===== config.mk =====
export PLATFORM = ihp-sg13g2
export DESIGN_NAME = hazard_scoreboard_flat
export DESIGN_NICKNAME = d
export VERILOG_FILES = /design/src/rtl/hazard_scoreboard_pkg.sv /design/src/rtl/hazard_scoreboard_if.sv /design/src/rtl/hazard_scoreboard_sat_counter.sv /design/src/rtl/hazard_scoreboard.sv /design/src/flat_wrapper.sv
export SDC_FILE = /design/constraint.sdc
export NUM_CORES = 1
export LEC_CHECK = 0
export BUFFER_PORTS_ARGS = -buffer_cell sg13g2_buf_2
export CORE_MARGIN = 17
export CORE_UTILIZATION = 55
export CTS_CLUSTER_SIZE = 7
export DETAILED_ROUTE_END_ITERATION = 8
export PLACE_DENSITY = 0.81
export SETUP_SLACK_MARGIN = 0.4
export SLEW_MARGIN = 20
export SYNTH_ARGS = -nofsm -noshare
export SYNTH_HDL_FRONTEND = slang
export SYNTH_SLANG_ARGS = --single-unit
export TNS_END_PERCENT = 5

===== constraint.sdc =====
create_clock -name clk -period 4.5 [get_ports clk]
set_clock_uncertainty 0.15 [all_clocks]
set_input_delay 1.125 -clock clk [delete_from_list [all_inputs] [get_ports clk]]
set_output_delay 1.125 -clock clk [all_outputs]
set_load 0.005 [all_outputs]

===== src/rtl/hazard_scoreboard_pkg.sv =====
// Shared types and forwarding encodings for the pipeline hazard scoreboard.
// Tag destinations are stored at a fixed width so the struct is register-count agnostic.
package hazard_pkg;

   localparam int DST_W  = 8;
   localparam int FWD_RF = 0;
   localparam int FWD_W  = 1;

   typedef struct packed {
      logic             valid;
      logic [DST_W-1:0] dst;
      logic             rw;
      logic             ld;
   } hz_tag_t;

   function automatic int fwd_m(input int k);
      return k + 1;
   endfunction

   function automatic int PC_REG(input int nregs);
      return nregs - 1;
   endfunction

   // A stage can supply a result if it writes; memory stages only once the value is not a pending load.
   function automatic logic fwd_ok(input hz_tag_t t, input logic ld_ok);
      return t.valid & t.rw & (ld_ok | ~t.ld);
   endfunction

endpackage


===== src/rtl/hazard_scoreboard_if.sv =====
// Decode/Execute hazard inputs and pipeline-control outputs of the hazard scoreboard.
interface hazard_scoreboard_if #(
   parameter int NREGS   = 16,
   parameter int MEM_LAT = 1,
   parameter int CNT_W   = 16
);
   localparam int AW     = $clog2(NREGS);
   localparam int FSEL_W = $clog2(MEM_LAT + 2);

   logic [AW-1:0]     ra1d;
   logic [AW-1:0]     ra2d;
   logic [AW-1:0]     wa3d;
   logic              regwrite_d;
   logic              memtoreg_d;
   logic              valid_d;
   logic              cond_ex_e;
   logic              branch_taken_e;
   logic              stall_f;
   logic              stall_d;
   logic              flush_d;
   logic              flush_e;
   logic [FSEL_W-1:0] forward_ae;
   logic [FSEL_W-1:0] forward_be;
   logic [CNT_W-1:0]  stall_count;
   logic [CNT_W-1:0]  flush_count;

   modport master (
      output ra1d, ra2d, wa3d, regwrite_d, memtoreg_d, valid_d, cond_ex_e, branch_taken_e,
      input  stall_f, stall_d, flush_d, flush_e, forward_ae, forward_be, stall_count, flush_count
   );

   modport slave (
      input  ra1d, ra2d, wa3d, regwrite_d, memtoreg_d, valid_d, cond_ex_e, branch_taken_e,
      output stall_f, stall_d, flush_d, flush_e, forward_ae, forward_be, stall_count, flush_count
   );
endinterface


===== src/rtl/hazard_scoreboard_sat_counter.sv =====
// Event counter that sticks at all-ones instead of wrapping.
module sat_counter #(
   parameter int CNT_W = 16
) (
   input  logic             clk,
   input  logic             reset,
   input  logic             inc,
   output logic [CNT_W-1:0] count
);

   // Count qualifying cycles, holding at the maximum value.
   always_ff @(posedge clk or posedge reset) begin
      if (reset) begin
         count <= '0;
      end else if (inc && (count != {CNT_W{1'b1}})) begin
         count <= count + CNT_W'(1);
      end else begin
         count <= count;
      end
   end

endmodule


===== src/rtl/hazard_scoreboard.sv =====
// Hazard unit with its own E..W tag pipeline: load-use stalls, PC-write stalls, flushes,
// operand forwarding selects and saturating stall/flush event counters.
module hazard_scoreboard
   import hazard_pkg::*;
#(
   parameter int NREGS   = 16,
   parameter int MEM_LAT = 1,
   parameter int CNT_W   = 16
) (
   input logic          clk,
   input logic          reset,
   hazard_scoreboard_if.slave hz
);

   localparam int AW     = $clog2(NREGS);
   localparam int FSEL_W = $clog2(MEM_LAT + 2);
   localparam logic [DST_W-1:0] PC_DST = DST_W'(PC_REG(NREGS));
   localparam logic [AW-1:0]    PC_SRC = AW'(PC_REG(NREGS));

   hz_tag_t           tag_e;
   hz_tag_t           tag_m [MEM_LAT];
   hz_tag_t           tag_w;
   logic [AW-1:0]     ra1e;
   logic [AW-1:0]     ra2e;
   logic              ldstall;
   logic              pcpend;
   logic              d_pc_write;
   logic              e_pc_write;
   logic              stall_f;
   logic              stall_d;
   logic              flush_d;
   logic              flush_e;
   logic [FSEL_W-1:0] fwd_a;
   logic [FSEL_W-1:0] fwd_b;

   // Load-use detection and PC-write-in-flight detection across the tag pipeline.
   always_comb begin
      d_pc_write = hz.regwrite_d && (hz.wa3d == PC_SRC);
      e_pc_write = tag_e.valid && tag_e.rw && (tag_e.dst == PC_DST);
      // E is deliberately not qualified by cond_ex_e here.
      ldstall = hz.valid_d && tag_e.valid && tag_e.rw && tag_e.ld &&
                ((tag_e.dst == DST_W'(hz.ra1d)) || (tag_e.dst == DST_W'(hz.ra2d)));
      pcpend  = d_pc_write || e_pc_write ||
                (tag_w.valid && tag_w.rw && (tag_w.dst == PC_DST));
      for (int k = 0; k < MEM_LAT; k++) begin
         ldstall = ldstall || (hz.valid_d && tag_m[k].valid && tag_m[k].rw && tag_m[k].ld &&
                   ((tag_m[k].dst == DST_W'(hz.ra1d)) || (tag_m[k].dst == DST_W'(hz.ra2d))));
         pcpend  = pcpend || (tag_m[k].valid && tag_m[k].rw && (tag_m[k].dst == PC_DST));
      end
   end

   // Forward selects: start from W, then let younger memory stages override.
   always_comb begin
      fwd_a = (fwd_ok(tag_w, 1'b1) && (tag_w.dst == DST_W'(ra1e))) ? FSEL_W'(FWD_W) : FSEL_W'(FWD_RF);
      fwd_b = (fwd_ok(tag_w, 1'b1) && (tag_w.dst == DST_W'(ra2e))) ? FSEL_W'(FWD_W) : FSEL_W'(FWD_RF);
      for (int k = MEM_LAT; k >= 1; k--) begin
         fwd_a = (fwd_ok(tag_m[k-1], 1'b0) && (tag_m[k-1].dst == DST_W'(ra1e))) ? FSEL_W'(fwd_m(k)) : fwd_a;
         fwd_b = (fwd_ok(tag_m[k-1], 1'b0) && (tag_m[k-1].dst == DST_W'(ra2e))) ? FSEL_W'(fwd_m(k)) : fwd_b;
      end
      fwd_a = (ra1e == PC_SRC) ? FSEL_W'(FWD_RF) : fwd_a;
      fwd_b = (ra2e == PC_SRC) ? FSEL_W'(FWD_RF) : fwd_b;
   end

   // Control outputs; a taken branch overrides stalls since Decode holds a wrong-path instruction.
   always_comb begin
      if (reset) begin
         stall_f = 1'b0;
         stall_d = 1'b0;
         flush_e = 1'b0;
         flush_d = d_pc_write;
      end else if (hz.branch_taken_e) begin
         stall_f = e_pc_write;
         stall_d = 1'b0;
         flush_e = 1'b1;
         flush_d = 1'b1;
      end else begin
         stall_f = ldstall || pcpend;
         stall_d = ldstall;
         flush_e = ldstall;
         flush_d = pcpend;
      end
   end

   // Tag pipeline: advances every cycle, E takes a bubble when flushed.
   always_ff @(posedge clk or posedge reset) begin
      if (reset) begin
         tag_e <= '0;
         ra1e  <= '0;
         ra2e  <= '0;
         tag_w <= '0;
         for (int k = 0; k < MEM_LAT; k++) begin
            tag_m[k] <= '0;
         end
      end else begin
         if (flush_e) begin
            tag_e <= '0;
            ra1e  <= '0;
            ra2e  <= '0;
         end else begin
            tag_e <= '{valid: hz.valid_d, dst: DST_W'(hz.wa3d),
                       rw: hz.regwrite_d & hz.valid_d, ld: hz.memtoreg_d};
            ra1e  <= hz.ra1d;
            ra2e  <= hz.ra2d;
         end
         tag_m[0] <= '{valid: tag_e.valid, dst: tag_e.dst, rw: tag_e.rw & hz.cond_ex_e, ld: tag_e.ld};
         for (int k = 1; k < MEM_LAT; k++) begin
            tag_m[k] <= tag_m[k-1];
         end
         tag_w <= tag_m[MEM_LAT-1];
      end
   end

   sat_counter #(.CNT_W(CNT_W)) u_stall_cnt (
      .clk   (clk),
      .reset (reset),
      .inc   (stall_f),
      .count (hz.stall_count)
   );

   sat_counter #(.CNT_W(CNT_W)) u_flush_cnt (
      .clk   (clk),
      .reset (reset),
      .inc   (flush_e),
      .count (hz.flush_count)
   );

   assign hz.stall_f    = stall_f;
   assign hz.stall_d    = stall_d;
   assign hz.flush_d    = flush_d;
   assign hz.flush_e    = flush_e;
   assign hz.forward_ae = fwd_a;
   assign hz.forward_be = fwd_b;

endmodule


===== src/flat_wrapper.sv =====
// flat-port wrapper written by rule: the top's interface ports become plain ports
module hazard_scoreboard_flat import hazard_pkg::*;
#(
   parameter int NREGS   = 16,
   parameter int MEM_LAT = 1,
   parameter int CNT_W   = 16
)
  (clk, reset, hz_ra1d, hz_ra2d, hz_wa3d, hz_regwrite_d, hz_memtoreg_d, hz_valid_d, hz_cond_ex_e, hz_branch_taken_e, hz_stall_f, hz_stall_d, hz_flush_d, hz_flush_e, hz_forward_ae, hz_forward_be, hz_stall_count, hz_flush_count);
  hazard_scoreboard_if #(.NREGS(NREGS), .MEM_LAT(MEM_LAT), .CNT_W(CNT_W)) hz_i ();
  input logic clk;
  input logic reset;
  input wire logic [$bits(hz_i.ra1d)-1:0] hz_ra1d;
  input wire logic [$bits(hz_i.ra2d)-1:0] hz_ra2d;
  input wire logic [$bits(hz_i.wa3d)-1:0] hz_wa3d;
  input wire logic [$bits(hz_i.regwrite_d)-1:0] hz_regwrite_d;
  input wire logic [$bits(hz_i.memtoreg_d)-1:0] hz_memtoreg_d;
  input wire logic [$bits(hz_i.valid_d)-1:0] hz_valid_d;
  input wire logic [$bits(hz_i.cond_ex_e)-1:0] hz_cond_ex_e;
  input wire logic [$bits(hz_i.branch_taken_e)-1:0] hz_branch_taken_e;
  output wire logic [$bits(hz_i.stall_f)-1:0] hz_stall_f;
  output wire logic [$bits(hz_i.stall_d)-1:0] hz_stall_d;
  output wire logic [$bits(hz_i.flush_d)-1:0] hz_flush_d;
  output wire logic [$bits(hz_i.flush_e)-1:0] hz_flush_e;
  output wire logic [$bits(hz_i.forward_ae)-1:0] hz_forward_ae;
  output wire logic [$bits(hz_i.forward_be)-1:0] hz_forward_be;
  output wire logic [$bits(hz_i.stall_count)-1:0] hz_stall_count;
  output wire logic [$bits(hz_i.flush_count)-1:0] hz_flush_count;
  assign hz_i.ra1d = hz_ra1d;
  assign hz_i.ra2d = hz_ra2d;
  assign hz_i.wa3d = hz_wa3d;
  assign hz_i.regwrite_d = hz_regwrite_d;
  assign hz_i.memtoreg_d = hz_memtoreg_d;
  assign hz_i.valid_d = hz_valid_d;
  assign hz_i.cond_ex_e = hz_cond_ex_e;
  assign hz_i.branch_taken_e = hz_branch_taken_e;
  assign hz_stall_f = hz_i.stall_f;
  assign hz_stall_d = hz_i.stall_d;
  assign hz_flush_d = hz_i.flush_d;
  assign hz_flush_e = hz_i.flush_e;
  assign hz_forward_ae = hz_i.forward_ae;
  assign hz_forward_be = hz_i.forward_be;
  assign hz_stall_count = hz_i.stall_count;
  assign hz_flush_count = hz_i.flush_count;
  hazard_scoreboard #(.NREGS(NREGS), .MEM_LAT(MEM_LAT), .CNT_W(CNT_W)) u_core (.clk(clk), .reset(reset), .hz(hz_i));
endmodule

==> results by group, run 1 <==
Synth
  – Synth top area share: 0.550
  – Synth area leaders: dfrbpq_1 (55%), xor2_1 (7.6%), xnor2_1 (6.5%), and2_1 (3.6%), nand3_1 (3.2%)
  – Most frequent cell after synthesis: dfrbpq_1
  – Synth cell types: 29
  – Syn_nets: ~300
  – Post-synthesis instance area: approximately 5300 um2
  – Sequential share of the synthesized area: 0.550
  – Avg Inst Size Synth: around 19 um2
  – Yosys warns: 1
  – Yosys reg bits: 60
  – Largest area contributor in the netlist: dfrbpq_1
  – Post-synth top cells: dfrbpq_1 (60), xor2_1 (28), xnor2_1 (24), and2_1 (21), nand3_1 (19)
  – Ys flop type: dfrbpq_1
  – Cell count after synthesis: roughly 280

Die
  – Starting Density: 0.578
  – Row Count: 25
  – # Taps: 0
  – Ports: slightly below 60
  – Die X: approximately 130 um
  – Die Y: about 130 um
  – Core area: around 9300 um2
  – Die area: 17600 um2

Global routing
  – Initial antenna violation count: 0
  – Largest net degree at the start of global routing: 17
  – GRT Util Overall: 0.0733
  – Vias in the first global route: 2283
  – First-pass GRT wire length: 14.4 mm
  – Remaining global-route overflow: 0

Finish
  – Share of cells above drive strength 1: 0.215
  – Multi-input logic area: around 2300 um2
  – Fillers: around 440
  – Fin nets: about 390
  – Area grow syn2layout: 18.8%
  – Register area: between 2000 and 3000 um2
  – Ant. Diodes: 0

Route
  – Metal3 wire len: 3.52 mm
  – Vias post-DR: around 2200
  – Final WL: just under 9 mm
  – Top layer in use: Metal4
  – Detail Route Antenna Nets: 0
  – DRC: 0
  – Vias/cell: around 6
  – Routed WL per cell: roughly 24 um
  – Metal2 wire length: ~5.0 mm
  – Initial DRC count: 116
  – Metal4 routed WL: between 300 and 400 um
  – Drt pass-1 iters: 4

Job
  – Max-cap violation count: 0

Min path
  – Hold Path Depth: 0
  – Hold Path End: u_core.tag_m[0]
  – Worst min-delay path startpoint: u_core.tag_e[0]
  – Class of the worst hold path: register to register

Worst setup path
  – CP required: between 3 and 4 ns
  – Crit. End Element: primary output
  – Startpoint types: input pin
  – RR Endpoint: u_core.u_flush_cnt.count[11]
  – Critical Path Fanout Max: 8
  – Worst r2r src: u_core.tag_m[2]
  – R2R depth: 8
  – Reg2Reg Setup Slack: 2.68 ns
  – Critical Setup Path Class: input pin to primary output
  – Arrival time worst endpoint: around 2.0 ns

CTS
  – TritonCTS clock tree: done
  – Clock Path Buffers: 2
  – CTS buffer count: 17
  – # clock sinks: 60
  – Hold Buf Count CTS: 0
  – H-tree depth reported by CTS: 4
  – Post-CTS Setup Bufs: 0
  – Clock-pin slew on the worst setup and hold paths: 0.03 ns
  – PostCTS Resize Cnt: 0
  – Clock latency on the worst-skew pair: 0.33 ns
  – Clock root cell: buf_4

Power and ir drop
  – Clk pwr share: 0.295
  – Power per cell area: approximately 220 nW/um2
  – Pint: between 0.001 and 0.0015 W
  – NetSw: 0.000258 W
  – Sw Ratio: 0.183
  – Leakage power: roughly 220 nW
  – Combinational power share: 0.096
  – Sequential Power Share: 0.609
  – Peak VDD IR: 2.91 mV

Placed design
  – DPL Wire Length: slightly below 7 mm
  – GPL Wtd Cong: between 0.5 and 0.6
  – IO buf count: between 50 and 60

STA
  – Crit path time final: approximately 3.3 ns
  – Max-fanout violation count: 1
  – Relative slew slack: 0.822
  – RSZ-0062 raised after global routing: no
  – Setup TNS: 0 ns
  – Pins over their slew limit: 0
  – Min Hold Slack: between 0.05 and 0.06 ns
  – # setup viols final: 0
  – Peak Freq: ~300 MHz
  – Final period util: 0.736
  – Least-Margin Pin Slew: ~0.45 ns
  – Final hold vios: 0

Run status
  – Violated checks: max-fanout violations
  – Status: complete, but fails checks
==> cell usage in the layout, fill, tap and decap left out <==
cell type / n
buf_2: 58
a21oi_1: 4
a221oi_1: 1
buf_1: 17
a22oi_1: 2
xor2_1: 28
nor4_1: 10
inv_1: 17
nor3_2: 1
nor4_2: 2
or2_2: 1
xnor2_1: 24
nor2_1: 13
nand4_1: 14
a21oi_2: 1
dfrbpq_1: 60
nor2b_1: 5
or3_1: 1
and3_1: 2
nand2b_1: 3
nor3_1: 14
o21ai_1: 5
and4_1: 6
a21o_1: 3
buf_8: 16
nand2_1: 15
or2_1: 2
mux2_1: 6
and2_1: 21
nand3_1: 19
buf_4: 1
==> cell type report <==
class,instances,share of cell area
timing repair buffer,75,0.102
inverter,13,0.0111
sequential,60,0.463
multi-input combinational,203,0.358
clock inverter,4,0.00343
clock buffer,17,0.0617
==> critical path, cell delays in order <==
cell and delay [ns]:
buf_2 0.08, xnor2_1 0.10, nand4_1 0.06, a21oi_2 0.09
a221oi_1 0.41, inv_1 0.09, buf_2 0.09
==> state kept, by name (all words and copies together), names as in the netlist <==
| name | flops |
|---|---|
| u_core.ra1e | 4 |
| u_core.tag_e | 7 |
| u_core.ra2e | 4 |
| u_core.u_stall_cnt.count | 16 |
| u_core.tag_m | 7 |
| u_core.u_flush_cnt.count | 16 |
| u_core.tag_w | 6 |
==> per-stage QoR <==
stage	power, W	cells	setup WS (ns)	utilization	area, um2
3_5_place_dp	0.00100	351	1.16	0.641	5930
6_report	0.00141	372	1.19	0.686	6350
4_1_cts	0.00143	372	1.16	0.686	6350
3_3_place_gp	0.000999	351	1.21	0.641	5930
2_1_floorplan	0.000927	283	0.552	-	5350
5_1_grt	0.00147	372	1.07	0.686	6350
==> logic make-up after synthesis <==
family / synth area share
AO/OA/AOI/OAI: 0.0319
AND/OR/NAND/NOR: 0.232
flip-flops: 0.550
multiplexers: 0.0204
buffers and inverters: 0.0244
XOR/XNOR: 0.141
==> worst max-delay path by stage <==
stage          startpoint         end  slack, ns
3_3_place_gp   hz_ra1d[1]  hz_flush_e       1.21
2_1_floorplan       reset  hz_flush_e       0.55
5_1_grt        hz_ra2d[3]  hz_flush_e       1.07
4_1_cts        hz_ra1d[1]  hz_flush_e       1.16
3_5_place_dp   hz_ra1d[1]  hz_flush_e       1.16
6_report       hz_ra1d[3]  hz_flush_e       1.19
==> routing by layer <==
metal,up-vias,GRT usage
Metal5,-,0
Metal3,43,0.104
Metal2,967,0.198
Metal1,1202,-
Metal4,0,0.00427
==> power groups by stage <==
stage | clock, W | sequential (W) | combinational (W)
finish | 0.000417 | 0.000859 | 0.000136
global route | 0.000449 | 0.000869 | 0.000151
CTS | 0.000426 | 0.000860 | 0.000139
detailed placement | 0 | 0.000866 | 0.000139
global placement | 0 | 0.000864 | 0.000135
floorplan | 0 | 0.000855 | 0.0000725
No activity file was read; power rests on OpenSTA's default activity.
==> inputs of run 2 (changes only) <==
--- a/config.mk
+++ b/config.mk
@@ -5,12 +5,13 @@
 export SDC_FILE = /design/constraint.sdc
 export NUM_CORES = 1
 export LEC_CHECK = 0
+export ABC_AREA = 1
 export BUFFER_PORTS_ARGS = -buffer_cell sg13g2_buf_2
 export CORE_MARGIN = 17
-export CORE_UTILIZATION = 55
+export CORE_UTILIZATION = 51
 export CTS_CLUSTER_SIZE = 7
 export DETAILED_ROUTE_END_ITERATION = 8
-export PLACE_DENSITY = 0.81
+export PLACE_DENSITY = 0.78
 export SETUP_SLACK_MARGIN = 0.4
 export SLEW_MARGIN = 20
 export SYNTH_ARGS = -nofsm -noshare
==> constraint.sdc (replaced) <==
create_clock -name clk -period 3 [get_ports clk]
set_clock_uncertainty 0.15 [all_clocks]
set_input_delay 0.75 -clock clk [delete_from_list [all_inputs] [get_ports clk]]
set_output_delay 0.75 -clock clk [all_outputs]
set_load 0.005 [all_outputs]
==> results by group, run 2 <==
Worst setup path
  – Critical path buffer and inverter count: 3
  – Worst r2r src: u_core.u_flush_cnt.count[0]
  – CP required: approximately 2.1 ns
  – Critical Setup Path Class: input pin to primary output
  – Levels on crit path: 11
  – Startpoint types: input pin
  – R2R depth: 11
  – Worst path slowest cell: nand4_1
  – Crit. End Element: primary output
  – Reg2Reg Setup Slack: approximately 0.67 ns
  – CP max stage delay: 0.16 ns
  – Crit-path cells: buf_2 > xnor2_1 > nand4_1 > nand2_1 > nand2_1 > nand2_1 > nand2_1 > nand2_1 > nand2_2 > inv_2 > buf_2
  – RR Endpoint: u_core.u_flush_cnt.count[4]
  – CP most frequent cell: nand2_1
  – Arrival time worst endpoint: roughly 1.7 ns
  – Critical Path Fanout Max: 5
  – Cell family with most CP delay: simple AND/OR/NAND/NOR gates

Route
  – DRC: 0
  – Vias/cell: slightly below 6
  – Final WL: 9.97 mm
  – Initial DRC count: 174
  – Vias post-DR: about 2500
  – Drt pass-1 iters: 4
  – Detail Route Antenna Nets: 0
  – Routed WL per cell: 22.7 um

CTS
  – Clock latency on the worst-skew pair: 0.33 ns
  – # clock sinks: 60
  – Clock root cell: buf_4
  – TritonCTS clock tree: done
  – Hold Buf Count CTS: 0
  – H-tree depth reported by CTS: 4
  – Clock-pin slew on the worst setup and hold paths: 0.03 ns
  – CTS buffer count: 17
  – Clock Path Buffers: 2

Die
  – # Taps: 0
  – Die area: 19400 um2
  – Ports: slightly below 60
  – Row Count: 27
  – Core area: roughly 11000 um2
  – Die Y: around 140 um
  – Starting Density: 0.528
  – Die X: between 100 and 150 um

Synth
  – Largest area contributor in the netlist: dfrbpq_1
  – Post-synthesis instance area: between 5000 and 6000 um2
  – Syn_nets: 366
  – Simple-gate share of the synthesized area: 0.288
  – Most frequent cell after synthesis: nand2_1
  – Ys flop type: dfrbpq_1
  – Avg Inst Size Synth: between 15 and 20 um2
  – Sequential share of the synthesized area: 0.521
  – Synth top area share: 0.521
  – Post-synth top cells: nand2_1 (75), dfrbpq_1 (60), xnor2_1 (35), inv_1 (32), nand3_1 (32)
  – Multiplexer share of the synthesized area: 0
  – Synth cell types: 25
  – Compound-gate portion of the synthesized area: 0.0203
  – Synth area leaders: dfrbpq_1 (52%), nand2_1 (9.6%), xnor2_1 (9.0%), nand3_1 (5.1%), inv_1 (3.1%)
  – Xor and xnor area share after synthesis: 0.118
  – Cell count after synthesis: around 350
  – Largest family of logic cells by synthesized area: simple AND/OR/NAND/NOR gates
  – Yosys warns: 1
  – Yosys reg bits: 60

STA
  – Max-fanout violation count: 1
  – Pins over their slew limit: 0
  – # setup viols final: 0
  – Final period util: 0.859
  – RSZ-0062 raised after global routing: yes
  – Crit path time final: 2.58 ns
  – Setup TNS: 0 ns
  – Least-Margin Pin Slew: between 0.3 and 0.4 ns
  – Final hold vios: 0
  – Relative slew slack: 0.874
  – Min Hold Slack: around 0.054 ns
  – Peak Freq: about 390 MHz

Finish
  – Commonest non-fill, non-tap cell in the layout: nand2_1
  – Register area: between 2000 and 3000 um2
  – Ant. Diodes: 0
  – Most frequent cells in the layout: nand2_1 (74), dfrbpq_1 (60), buf_2 (58), xnor2_1 (35), inv_1 (34)
  – Fin nets: approximately 460
  – Fillers: 562
  – Top flop regs: u_core.u_flush_cnt.count: 16 flops, u_core.u_stall_cnt.count: 16 flops
  – Share of cells above drive strength 1: 0.202
  – Multi-input logic area: between 2000 and 2500 um2
  – Area grow syn2layout: 17.9%

Run status
  – Status: complete, but fails checks
  – Violated checks: max-fanout violations

Min path
  – Hold Path End: u_core.tag_m[0]
  – Worst min-delay path startpoint: u_core.tag_e[0]
  – Hold Path Depth: 0
  – Class of the worst hold path: register to register

Global routing
  – Metal4 GRT Util: 0.00144
  – GRT Util Overall: 0.0748
  – Initial antenna violation count: 0
  – Vias in the first global route: around 2600
  – Metal2 usage: 0.192
  – Gr busiest metal: Metal2
  – GR Layer Usage Metal3: 0.115
  – Remaining global-route overflow: 0
  – Largest net degree at the start of global routing: 17
  – First-pass GRT wire length: around 16 mm

Job
  – Max-cap violation count: 0

Power and ir drop
  – Leakage power: 288 nW
  – Power per cell area: between 300 and 400 nW/um2
  – Peak VDD IR: ~2.0 mV
  – Overall power: 0.00203 W

Placed design
  – IO buf count: 58
  – DPL Wire Length: 7.74 mm
  – GPL Wtd Cong: 0.510
[run 2: cell types whose count changed after synthesis, sizes merged, moves of 11 or more]
cell	before	now
xnor2	24	35
nand2	15	79
xor2	28	11
inv	13	32
nor2b	5	19
nand3	19	32
and2	21	3
[run 2: worst max-delay path by stage]
stage | startpoint | end | slack (ns)
3_3_place_gp | hz_ra1d[1] | hz_flush_e | 0.41
4_1_cts | hz_ra1d[1] | hz_flush_e | 0.43
5_1_grt | hz_ra2d[0] | hz_flush_e | 0.38
2_1_floorplan | hz_ra1d[1] | hz_flush_e | 0.41
6_report | hz_ra1d[1] | hz_flush_e | 0.42
3_5_place_dp | hz_ra1d[1] | hz_flush_e | 0.34
[run 2: area by class of cell]
type	count	share of cell area
inverters	32	0.0273
clock buffers	17	0.0589
clock inverters	4	0.00327
repair buffers	82	0.106
multi-input cells	245	0.362
flip-flops and latches	60	0.442
[run 2: what timing repair did]
item / 4_1_cts / 5_1_grt
pin swaps: 0 / 1
gates resized for setup: 2 / 0
setup buffers: 0 / 4
setup endpoints to repair: 1 / 15
[run 2: kinds of logic (layout without fill, tap and decap cells)]
logic type / count (synthesis) / after routing
and+or+nand+nor: 187 / 187
DFF: 60 / 60
xor gates and xnor gates: 46 / 46
buffers and inverters: 42 / 135
AOI/OAI and AO/OA: 12 / 12
[run 2: stage by stage]
| step | instance area (um2) | instances | utilization | setup slack, ns |
|---|---|---|---|---|
| 2_1_floorplan | 5650 | 347 | - | 0.412 |
| 3_3_place_gp | 6200 | 415 | 0.580 | 0.411 |
| 3_5_place_dp | 6200 | 415 | 0.580 | 0.336 |
| 4_1_cts | 6620 | 436 | 0.620 | 0.432 |
| 5_1_grt | 6650 | 440 | 0.623 | 0.377 |
| 6_report | 6650 | 440 | 0.623 | 0.424 |
[run 2: power breakdown]
| group | internal, W | switching, W | total (W) |
|---|---|---|---|
| Combinational | 0.0000940 | 0.0000903 | 0.000184 |
| Sequential | 0.00117 | 0.0000505 | 0.00122 |
| Clock | 0.000405 | 0.000224 | 0.000629 |
[run 2: routing by layer]
| metal | up-vias | wire length, um |
|---|---|---|
| Metal3 | 39 | 4230 |
| Metal2 | 1150 | 5590 |
| Metal1 | 1346 | - |
| Metal4 | 0 | 153 |
| Metal5 | - | 0 |
==> inputs of run 3 (changes only) <==
--- a/config.mk
+++ b/config.mk
@@ -5,13 +5,12 @@
 export SDC_FILE = /design/constraint.sdc
 export NUM_CORES = 1
 export LEC_CHECK = 0
-export ABC_AREA = 1
 export BUFFER_PORTS_ARGS = -buffer_cell sg13g2_buf_2
 export CORE_MARGIN = 17
-export CORE_UTILIZATION = 51
+export CORE_UTILIZATION = 55
 export CTS_CLUSTER_SIZE = 7
 export DETAILED_ROUTE_END_ITERATION = 8
-export PLACE_DENSITY = 0.78
+export PLACE_DENSITY = 0.81
 export SETUP_SLACK_MARGIN = 0.4
 export SLEW_MARGIN = 20
 export SYNTH_ARGS = -nofsm -noshare
==> constraint.sdc (replaced) <==
create_clock -name clk -period 3.3 [get_ports clk]
set_clock_uncertainty 0.15 [all_clocks]
set_input_delay 0.825 -clock clk [delete_from_list [all_inputs] [get_ports clk]]
set_output_delay 0.825 -clock clk [all_outputs]
set_load 0.005 [all_outputs]
==> results by group, run 3 (same netlist as run 1, synthesis figures left out) <==
Worst setup path
  – Startpoint types: input pin
  – Reg2Reg Setup Slack: about 1.5 ns
  – CP required: 2.32 ns
  – Crit-path cells: buf_2 > xnor2_1 > nand4_1 > a21oi_1 > nor2_1 > nor3_1 > buf_2
  – R2R depth: 9
  – Worst r2r src: u_core.tag_m[5]
  – Worst path slowest cell: nand4_1
  – Arrival time worst endpoint: about 1.7 ns
  – Critical Path Fanout Max: 3
  – Critical Setup Path Class: input pin to primary output
  – Crit. End Element: primary output
  – RR Endpoint: u_core.tag_e[1]
  – CP max stage delay: 0.17 ns
  – CP most frequent cell: buf_2
  – Origin of the worst setup path: hz_ra2d[3]
  – Worst setup path endpoint: hz_stall_d

Global routing
  – Largest net degree at the start of global routing: 17
  – Vias in the first global route: between 2000 and 2500
  – Initial antenna violation count: 0
  – Remaining global-route overflow: 0
  – GRT Util Overall: 0.0747
  – First-pass GRT wire length: 14.6 mm

Die
  – Die Y: 133 um
  – Starting Density: 0.578
  – Die area: roughly 18000 um2
  – Die X: 133 um
  – # Taps: 0
  – Row Count: 25
  – Ports: 59
  – Core area: 9250 um2

Finish
  – Fin nets: 389
  – Top flop regs: u_core.u_flush_cnt.count: 16 flops, u_core.u_stall_cnt.count: 16 flops
  – Fillers: about 450
  – Most frequent cells in the layout: dfrbpq_1 (60), buf_2 (58), xor2_1 (28), xnor2_1 (24), and2_1 (21)
  – Ant. Diodes: 0
  – Commonest non-fill, non-tap cell in the layout: dfrbpq_1
  – Area grow syn2layout: 18.8%
  – Share of cells above drive strength 1: 0.218
  – Multi-input logic area: between 2000 and 2500 um2
  – Register area: 2940 um2
  – Final Instance Area: approximately 6400 um2

STA
  – Final hold vios: 0
  – Pins over their slew limit: 0
  – Least-Margin Pin Slew: roughly 0.32 ns
  – Setup TNS: 0 ns
  – Relative slew slack: 0.873
  – Final period util: 0.798
  – Crit path time final: roughly 2.6 ns
  – RSZ-0062 raised after global routing: no
  – # setup viols final: 0
  – Max-fanout violation count: 1
  – Peak Freq: between 300 and 400 MHz

Power and ir drop
  – Leakage power: ~220 nW
  – Peak VDD IR: a little under 4 mV
  – Power per cell area: between 300 and 400 nW/um2

CTS
  – Hold Buf Count CTS: 0
  – Post-CTS Setup Bufs: 0
  – Clock latency on the worst-skew pair: approximately 0.33 ns
  – Clock root cell: buf_4
  – Clock Path Buffers: 2
  – PostCTS Resize Cnt: 0
  – # clock sinks: 60
  – TritonCTS clock tree: done
  – H-tree depth reported by CTS: 4
  – CTS buffer count: 17
  – Clock-pin slew on the worst setup and hold paths: about 0.030 ns

Route
  – Vias post-DR: roughly 2300
  – Vias/cell: between 6 and 7
  – Detail Route Antenna Nets: 0
  – Final WL: 9.05 mm
  – DRC: 0
  – Routed WL per cell: 24.3 um
  – Drt pass-1 iters: 4
  – Initial DRC count: about 180
  – Metal3 wire len: around 3.6 mm
  – Metal2 wire length: between 5 and 6 mm
  – Metal4 routed WL: 182 um

Placed design
  – GPL Wtd Cong: between 0.5 and 0.6
  – IO buf count: just under 60
  – Dpl cell area: 5940 um2
  – DPL Wire Length: 7.12 mm

Min path
  – Worst min-delay path startpoint: u_core.tag_m[10]
  – Class of the worst hold path: register to register

Job
  – Max-cap violation count: 0

Run status
  – Violated checks: max-fanout violations
  – Status: complete, but fails checks
[run 3: how the worst min path moves through the flow]
stage | cells past startpoint | to | slack, ns
3_5_place_dp | 0 | u_core.tag_w[10] | 0.05
4_1_cts | 0 | u_core.tag_m[0] | 0.06
6_report | 0 | u_core.tag_w[10] | 0.06
2_1_floorplan | 0 | u_core.tag_w[1] | 0.04
3_3_place_gp | 0 | u_core.tag_m[0] | 0.05
5_1_grt | 0 | u_core.tag_m[0] | 0.06
[run 3: power by group]
part,switching [W],internal (W)
logic,0.0000822,0.000105
clock network,0.000195,0.000367
registers,0.0000741,0.00110
[run 3: final cells by class]
| cell class | instances | area share |
|---|---|---|
| clock inverters | 4 | 0.00343 |
| flip-flops and latches | 60 | 0.463 |
| inverters | 13 | 0.0114 |
| multi-input cells | 203 | 0.358 |
| repair buffers | 75 | 0.102 |
| clock buffers | 17 | 0.0617 |
[run 3: metrics by stage]
stage | worst slack [ns] | total power [W] | hold WS (ns) | utilization | cells
5_1_grt | 0.630 | 0.00200 | 0.0644 | 0.686 | 372
6_report | 0.668 | 0.00192 | 0.0595 | 0.686 | 372
3_3_place_gp | 0.686 | 0.00136 | 0.0465 | 0.642 | 351
4_1_cts | 0.681 | 0.00194 | 0.0598 | 0.686 | 372
2_1_floorplan | 0.490 | 0.00126 | 0.0419 | - | 283
3_5_place_dp | 0.680 | 0.00137 | 0.0484 | 0.642 | 351
[run 3: worst max-delay path, delay by kind of cell]
| family | cells | cell delay [ns] |
|---|---|---|
| simple gates | 3 | 0.38 |
| compound gates | 1 | 0.16 |
| buf+inv | 2 | 0.21 |
| xor+xnor | 1 | 0.09 |
[run 3: per-layer routing]
metal | GRT usage | share of wire | vias up
Metal4 | 0.00294 | 0.020 | 0
Metal5 | 0 | 0 | -
Metal3 | 0.107 | 0.40 | 33
Metal2 | 0.201 | 0.58 | 1024
Metal1 | - | - | 1201
